`config.mk`:
```
export PLATFORM = ihp-sg13g2
export DESIGN_NAME = zl_uart_tx
export DESIGN_NICKNAME = d
export VERILOG_FILES = /design/src/rtl/zl_uart_pkg.sv /design/src/rtl/zl_uart_baud.sv /design/src/rtl/zl_uart_tx.sv
export SDC_FILE = /design/constraint.sdc
export NUM_CORES = 1
export LEC_CHECK = 0
export ABC_CLOCK_PERIOD_IN_PS = 1500
export BUFFER_PORTS_ARGS = -buffer_cell sg13g2_buf_2
export CAP_MARGIN = 15
export CORE_ASPECT_RATIO = 0.8
export CORE_MARGIN = 25
export CORE_UTILIZATION = 50
export CTS_BUF_LIST = sg13g2_buf_16
export DETAILED_ROUTE_END_ITERATION = 12
export PLACE_DENSITY = 0.84
export RECOVER_POWER = 100
export SYNTH_ARGS = -nofsm -noshare
export SYNTH_HDL_FRONTEND = slang
export SYNTH_SLANG_ARGS = --single-unit
```
`constraint.sdc`:
```
create_clock -name clk -period 1.5 [get_ports clk]
set_input_delay 0.3 -clock clk [delete_from_list [all_inputs] [get_ports clk]]
set_output_delay 0.3 -clock clk [all_outputs]
set_load 0.005 [all_outputs]
```
`src/rtl/zl_uart_pkg.sv`:
```
// Shared constants and FSM encoding for the zl_uart transmitter and receiver.
package zl_uart_pkg;

    typedef enum logic [1:0] {
        IDLE,
        START,
        DATA,
        STOP
    } tx_state_e;

    localparam int   FRAME_DATA_BITS = 8;
    localparam logic START_BIT       = 1'b0;
    localparam logic STOP_BIT        = 1'b1;

endpackage

```
`src/rtl/zl_uart_baud.sv`:
```
// Bit-time generator: one-cycle bit_done strobe every CLKS_PER_BIT cycles while enabled;
// restart realigns the count to a new frame.
module zl_uart_baud #(
    parameter int unsigned CLKS_PER_BIT = 1
) (
    input  logic clk,
    input  logic rst_n,
    input  logic enable,
    input  logic restart,
    output logic bit_done
);

    localparam logic [15:0] RELOAD = 16'(CLKS_PER_BIT - 1);

    logic [15:0] cnt;

    always_ff @(posedge clk or negedge rst_n) begin
        if (!rst_n) begin
            cnt <= 16'd0;
        end else if (restart) begin
            cnt <= RELOAD;
        end else if (!enable) begin
            cnt <= 16'd0;
        end else if (cnt == 16'd0) begin
            cnt <= RELOAD;
        end else begin
            cnt <= cnt - 16'd1;
        end
    end

    assign bit_done = enable && (cnt == 16'd0);

endmodule

```
`src/rtl/zl_uart_tx.sv`:
```
// UART transmitter: start bit, 8 data bits MSB first, STOP_BITS stop bits, with a
// one-byte holding buffer so consecutive frames run without an idle gap.
module zl_uart_tx
    import zl_uart_pkg::*;
#(
    parameter int unsigned CLKS_PER_BIT = 1,
    parameter int unsigned STOP_BITS    = 1
) (
    input  logic       clk,
    input  logic       rst_n,
    input  logic [7:0] tx_data,
    input  logic       tx_valid,
    output logic       tx_ready,
    output logic       tx,
    output logic       busy
);

    tx_state_e  state;
    tx_state_e  next_state;
    logic [7:0] shift_q;
    logic [7:0] buf_q;
    logic       buf_full;
    logic [2:0] bit_cnt;
    logic       ready_en;
    logic       bit_done;
    logic       accept;
    logic       avail;
    logic       last_data;
    logic       last_stop;
    logic       start_frame;

    zl_uart_baud #(
        .CLKS_PER_BIT(CLKS_PER_BIT)
    ) u_baud (
        .clk     (clk),
        .rst_n   (rst_n),
        .enable  (state != IDLE),
        .restart (start_frame),
        .bit_done(bit_done)
    );

    assign last_data   = (state == DATA) && bit_done && (bit_cnt == 3'(FRAME_DATA_BITS - 1));
    assign last_stop   = (state == STOP) && bit_done && (bit_cnt == 3'(STOP_BITS - 1));
    // The buffer may be refilled on the same edge that hands its byte to the shifter.
    assign tx_ready    = ready_en && (!buf_full || last_stop);
    assign accept      = tx_valid && tx_ready;
    assign avail       = buf_full || accept;
    assign start_frame = ((state == IDLE) || last_stop) && avail;
    assign busy        = !((state == IDLE) && !buf_full);

    always_ff @(posedge clk or negedge rst_n) begin
        if (!rst_n) begin
            state <= IDLE;
        end else begin
            state <= next_state;
        end
    end

    always_comb begin
        // NOTE: default assigned first so no branch leaves next_state unassigned (no latch).
        next_state = state;
        case (state)
            IDLE:    if (avail)     next_state = START;
            START:   if (bit_done)  next_state = DATA;
            DATA:    if (last_data) next_state = STOP;
            STOP:    if (last_stop) next_state = avail ? START : IDLE;
            default:                next_state = IDLE;
        endcase
    end

    always_ff @(posedge clk or negedge rst_n) begin
        if (!rst_n) begin
            // NOTE: buffer contents are reset as well, so an aborted byte can never resurface.
            shift_q  <= 8'd0;
            buf_q    <= 8'd0;
            buf_full <= 1'b0;
            bit_cnt  <= 3'd0;
            ready_en <= 1'b0;
            tx       <= STOP_BIT;
        end else begin
            // NOTE: non-blocking throughout so every flop samples pre-edge values.
            ready_en <= 1'b1;

            case (state)
                START:   tx <= START_BIT;
                DATA:    tx <= shift_q[7];
                default: tx <= STOP_BIT;
            endcase

            if (start_frame || last_data || last_stop) begin
                bit_cnt <= 3'd0;
            end else if (bit_done && ((state == DATA) || (state == STOP))) begin
                bit_cnt <= bit_cnt + 3'd1;
            end

            if (start_frame) begin
                shift_q <= buf_full ? buf_q : tx_data;
            end else if ((state == DATA) && bit_done) begin
                shift_q <= {shift_q[6:0], 1'b0};
            end

            // An empty buffer with a frame starting means the byte went straight to the shifter.
            if (start_frame && buf_full) begin
                buf_full <= accept;
                if (accept) buf_q <= tx_data;
            end else if (accept && !start_frame) begin
                buf_q    <= tx_data;
                buf_full <= 1'b1;
            end
        end
    end

endmodule
```
## Word-level counts from Yosys, hierarchy flattened

Cells that the tools add are included.
W data, S select, Z words.

| cells by class | value |
|---|---|
| add/sub/neg operators | 2 |
| equality and inequality tests | 9 |
| mux-type cells | 20 |
| reduce and logical (&&, ||, !) cells | 30 |

Operators by type and width:

| cell | count |
|---|---|
| $mux W16 | 3 |
| $mux W8 | 6 |
| $logic_not A16 Y1 | 1 |
| $sub A16 B1 Y16 const B | 1 |
| $logic_and A1 B1 Y1 | 12 |
| $ne A2 B2 Y1 const B | 5 |
| $mux W2 | 4 |
| $pmux W2 S4 | 1 |
| $reduce_bool A2 Y1 | 4 |
| $logic_or A1 B1 Y1 | 6 |
| $mux W3 | 2 |
| $eq A2 B2 Y1 const B | 2 |
| $reduce_and A4 Y1 | 1 |
| $add A3 B1 Y3 const B | 1 |
| $eq A3 B3 Y1 const B | 1 |
| $logic_not A1 Y1 | 3 |
| $logic_not A3 Y1 | 1 |
| $mux W1 | 3 |
| $eq A2 B1 Y1 const B | 1 |
| $logic_not A2 Y1 | 1 |
| $pmux W1 S2 | 1 |
| $reduce_and A2 Y1 | 1 |

| storage, ports and cells | value |
|---|---|
| bits in registers | 40 |
| input bits | 11 |
| output and inout port bits | 3 |
| logic and storage cells | 69 |

## Longest topological paths before layout

| depth | value |
|---|---|
| depth in word-level cells | 13 |
| gate-level depth with buffers | 6 |
| depth with buffers taken out | 5 |

## Hierarchy

A second synthesis with hierarchy kept.

| second synthesis, totals | value |
|---|---|
| cell total of the unflattened synthesis | 187 |
| area total of the unflattened synthesis | 3,735.8 µm² |

Modules (own cells, without submodules):

| module | instances | cells an instance | area each (µm²) | seq. area each (µm²) |
|---|---|---|---|---|
| zl_uart_tx | 1 | 112 | 2,304.3 | 1,175.7 |
| zl_uart_baud | 1 | 75 | 1,431.6 | 783.8 |

## Worst setup path after synthesis

OpenSTA, ideal clock, no wires.

| timing | value |
|---|---|
| path type | reg2reg |
| from | reg u_baud.cnt[0] |
| to | reg shift_q[1] |
| setup time | 122 ps |
| arrival | 1,405 ps |
| data required time | 1,378 ps |
| slack | -26 ps |
| stages on the path, launching flop included | 6 |
| clock period less this slack | 1,526 ps |
| cell sequence | dfrbpq_1 > nor4_2 > nand4_1 > nor4_2 > mux2_1 > mux2_1 |

| on the way | value |
|---|---|
| cells in the longest elaborated chain, start to end | 10 |
| elaborated cells between the ends (all ways) | 13 |

Ends and longest elaborated chain:

| what | RTL line | RTL |
|---|---|---|
| start, declared | zl_uart_baud.sv:15 | `logic [15:0] cnt;` |
| start signal, assigned | zl_uart_baud.sv:27 | `cnt <= cnt - 16'd1;` |
| $logic_not A16 Y1 (*) | zl_uart_baud.sv:31 | `assign bit_done = enable && (cnt == 16'd0);` |
| $logic_and A1 B1 Y1 (*) | zl_uart_baud.sv:31 |  |
| $logic_and A1 B1 Y1 (2 in a row) | zl_uart_tx.sv:43 | `assign last_stop = (state == STOP) && bit_done && (bit_cnt == 3'(STOP_BITS - 1));` |
| $logic_or A1 B1 Y1 | zl_uart_tx.sv:45 | `assign tx_ready = ready_en && (!buf_full \|\| last_stop);` |
| $logic_and A1 B1 Y1 | zl_uart_tx.sv:45 |  |
| $logic_and A1 B1 Y1 | zl_uart_tx.sv:46 | `assign accept = tx_valid && tx_ready;` |
| $logic_or A1 B1 Y1 | zl_uart_tx.sv:47 | `assign avail = buf_full \|\| accept;` |
| $logic_and A1 B1 Y1 | zl_uart_tx.sv:48 | `assign start_frame = ((state == IDLE) \|\| last_stop) && avail;` |
| $mux W8 / $reduce_bool A2 Y1 (equally long branches) | n/a |  |
| end signal, assigned | zl_uart_tx.sv:97 | `shift_q <= buf_full ? buf_q : tx_data;` |
| end signal, assigned | zl_uart_tx.sv:99 | `shift_q <= {shift_q[6:0], 1'b0};` |
| end, declared | zl_uart_tx.sv:20 | `logic [7:0] shift_q;` |

Mark *: on every way between the ends. The rest lies on a longest branch, timed or not.
A chain may end at the register's enable or synchronous reset.

## Final worst setup path

| timing | value |
|---|---|
| from | reg u_baud.cnt[3] |
| to | reg buf_q[7] |

| on the way | value |
|---|---|
| cells in the longest elaborated chain, start to end | 13 |
| elaborated cells between the ends (all ways) | 17 |

Ends and longest elaborated chain:

| what | RTL line | RTL |
|---|---|---|
| $logic_not A16 Y1 (*) | zl_uart_baud.sv:31 |  |
| $logic_and A1 B1 Y1 (*) | zl_uart_baud.sv:31 |  |
| $logic_and A1 B1 Y1 (*) (2 in a row) | zl_uart_tx.sv:43 |  |
| $logic_or A1 B1 Y1 | zl_uart_tx.sv:45 |  |
| $logic_and A1 B1 Y1 | zl_uart_tx.sv:45 |  |
| $logic_and A1 B1 Y1 | zl_uart_tx.sv:46 |  |
| $logic_or A1 B1 Y1 | zl_uart_tx.sv:47 |  |
| $logic_and A1 B1 Y1 | zl_uart_tx.sv:48 |  |
| $logic_not A1 Y1 | zl_uart_tx.sv:106 | `end else if (accept && !start_frame) begin` |
| $logic_and A1 B1 Y1 | zl_uart_tx.sv:106 |  |
| $reduce_bool A2 Y1 (no source line) | n/a |  |
| $reduce_and A2 Y1 (no source line) | n/a |  |
| end signal, assigned | zl_uart_tx.sv:105 | `if (accept) buf_q <= tx_data;` |
| end signal, assigned | zl_uart_tx.sv:107 | `buf_q <= tx_data;` |
| end, declared | zl_uart_tx.sv:21 | `logic [7:0] buf_q;` |

Marked as above.

==> impl_results.md <==
* Status: finished, final reports clean
* Worst Skew at 0.00621 ns
* Worst vdd ir at 6.84 mV
* Vias in the first global route at 1714
* Clock Sinks at 40
* Critical path launch point type: register
* Full die area at 18600 um2
* Slew HR at 85.6%
* Hold Crit Class: register to register
* Die height at 127 um
* Starting Density at 51.3%
* Drt via density at 6.49
* Ant diodes at 0
* Cell Area, Synth at 3720 um2
* Number of fill cells in the layout at 359
* Peak Freq at 0.700 GHz
* Vias at 1603
* Multi-input gate area at 1660 um2
* Fin crit share at 95.2%
* Final min period at 1.43 ns
* Number of DRC markers in iteration 0 at 102
* Well Taps at 0
* WL final at 6.28 mm
* CTS buffer count at 9
* # setup viols final at 0
* Slowest stage delay, CP at 0.24 ns
* First-pass GRT wire length at 10.3 mm
* Slowest-stage cell, CP: nor4_2
* Arr. time, crit path at 1.47 ns
* Cell taking the most area after synthesis: dfrbpq_1
* Initial antenna violation count at 0
* CTS tree: built
* Layout Cells excl Fill at 247
* PortBufs at 13
* Post-route ant nets at 0
* Worst skew pair latency at 0.16 ns
* Rows at 20
* Max-fanout violation count at 0
* Slew Viols, Final at 0
* CP required at 1.54 ns
* Post-synthesis sequential area ratio at 52.6%
* Total power draw at 4.11 mW
* Crit end category: register
* Total gr overflow at 0
* Critical path peak fanout at 8
* 1st-pass router iterations at 4
* Syn_area_per_cell at 18.3 um2
* Root Driver: buf_16
* Clk buf depth at 2
* Worst hold start: shift_q[7]
* Die X at 146 um
* Unrepaired setup endpoints after global routing: false
* Ports at 14
* Largest net degree at the start of global routing at 9
* DR DRC count at 0
* Hpwl dp at 4.60 mm
* Static Leakage at 212 nW
* Hold Violations, Final at 0
* Layout cell share with drive strength beyond 1 at 11.3%
* Gate Count Post-Synth at 203
* Final Core Density at 60.5%
* Setup crit start: u_baud.cnt[3]
* Reg2reg start: u_baud.cnt[3]
* Most used cell along the critical path: buf_1
* Placer Congestion at 0.469
* Critical path class: register to register
* Clk slew on worst S/H paths at 0.02 ns
* PwrDens at 936 nW/um2
* Sequential cell area at 1960 um2
* Max cap viols at 0
* Synth area leaders: dfrbpq_1, mux2_1, o21ai_1
* Core ar. at 7260 um2
* Worst Tran Pin Value at 0.362 ns
* Syn Nets at 214
* Post-synth cell types at 25
* Gr usage total at 4.88%
* Final nets at 253
* DR WL/cell at 25.4 um
* Placed Cells at 230
* Top cell type's share of synthesized area at 52.6%
* Ys Warns at 1
* Area delta synth->final at 17.8%
* FF+latch count, synth at 40
* Number of H-tree levels at 3
* Crit-path cells: nor4_2 > nand4_1 > buf_1 > nor4_1 > buf_1 > a22oi_1 > nand3_1
[through the flow]
step                      setup WS [ns]  setup TNS (ns)  area [um2]  hold slack (ns)
final                            0.0720               0        4390            0.282
after global routing            0.00660               0        4390            0.310
after CTS                        0.0617               0        4400            0.289
after detailed placement         0.0857               0        3950            0.272
after global placement            0.163               0        3950            0.274
after floorplan                 -0.0100         -0.0701        3730            0.257
[cell usage in the layout (no fill, tap or decap), drive strengths merged, types with 2 or more instances in the layout]
cell,n
a21oi,11
a221oi,2
a22oi,8
and4,2
buf,43
dfrbpq,40
inv,15
mux2,24
nand2,17
nand3,13
nand4,2
nor2,18
nor2b,5
nor3,6
nor4,7
o21ai,19
xnor2,5
xor2,5
[worst max-delay path, delay by kind of cell (launching register included)]
kind	cells	cell delay, ns
AND/OR/NAND/NOR	4	0.63
flip-flops	1	0.18
AO/OA/AOI/OAI	1	0.13
buffers and inverters	2	0.36
[worst paths after layout]
| path | slack (ns) | end | cells after the start |
|---|---|---|---|
| worst max-delay path | 0.07 | buf_q[7] | 7 |
| worst min-delay path | 0.28 | tx | 1 |
| worst max register to register | 0.07 | buf_q[7] | 7 |
| worst min register to register | 0.28 | tx | 1 |
| max in group asynchronous | 0.65 | state[0] | 3 |
| min in group asynchronous | 0.47 | shift_q[6] | 1 |
[area by class of cell]
| class | count | share of cell area, % |
|---|---|---|
| Clock buffer | 9 | 9.31 |
| Clock inverter | 7 | 0.868 |
| Inverter | 8 | 0.993 |
| Multi-Input combinational cell | 148 | 37.8 |
| Sequential cell | 40 | 44.7 |
| Tie cell | 1 | 0.165 |
| Timing Repair Buffer | 34 | 6.08 |
[metal layers]
| metal | up-vias | global-route usage (%) | routed length [um] |
|---|---|---|---|
| Metal1 | 844 | - | - |
| Metal2 | 733 | 12.6 | 3460 |
| Metal3 | 26 | 7.55 | 2730 |
| Metal4 | 0 | 0 | 87 |
| Metal5 | - | 0 | 0 |
[sequential cells by signal (all words and copies together), names as in the netlist]
register and cells:
bit_cnt 3, buf_full 1, buf_q 8, ready_en 1, shift_q 8, state 2
tx 1, u_baud.cnt 16
[kinds of logic (layout without fill, tap and decap cells)]
family | after synthesis | in the layout | share of synthesized area (%)
buffers and inverters | 14 | 58 | 2.34
XOR/XNOR | 10 | 10 | 3.90
other | 1 | 1 | 0.195
multiplexers | 24 | 24 | 11.7
AO/OA/AOI/OAI | 40 | 40 | 10.4
flip-flops | 40 | 40 | 52.6
AND/OR/NAND/NOR | 74 | 74 | 18.8
[synthesized netlist by cell type]
master and count:
dfrbpq_1 40, mux2_1 24, o21ai_1 19, nand2_1 17, nor2_1 17, nand3_1 13
a21oi_1 11, a22oi_1 8, inv_1 8, buf_1 6, nor3_1 6, nor2b_1 5
nor4_2 5, xnor2_1 5, xor2_1 5, a221oi_1 2, and4_1 2, nand4_1 2
nor4_1 2, and2_1 1, and3_1 1, nor2_2 1, or2_1 1, or3_1 1
tiehi 1
[power breakdown]
group / switching (mW) / total, mW / internal (mW)
combinational: 0.436 / 0.938 / 0.502
clock: 0.353 / 1.24 / 0.884
sequential: 0.126 / 1.93 / 1.80
[timing repair]
item | CTS | global route
gates resized for setup | 0 | 1
setup endpoints to repair | 0 | 17
hold buffers | 0 | 0
setup buffers | 0 | 1
No activity file was read; power rests on OpenSTA's default activity.
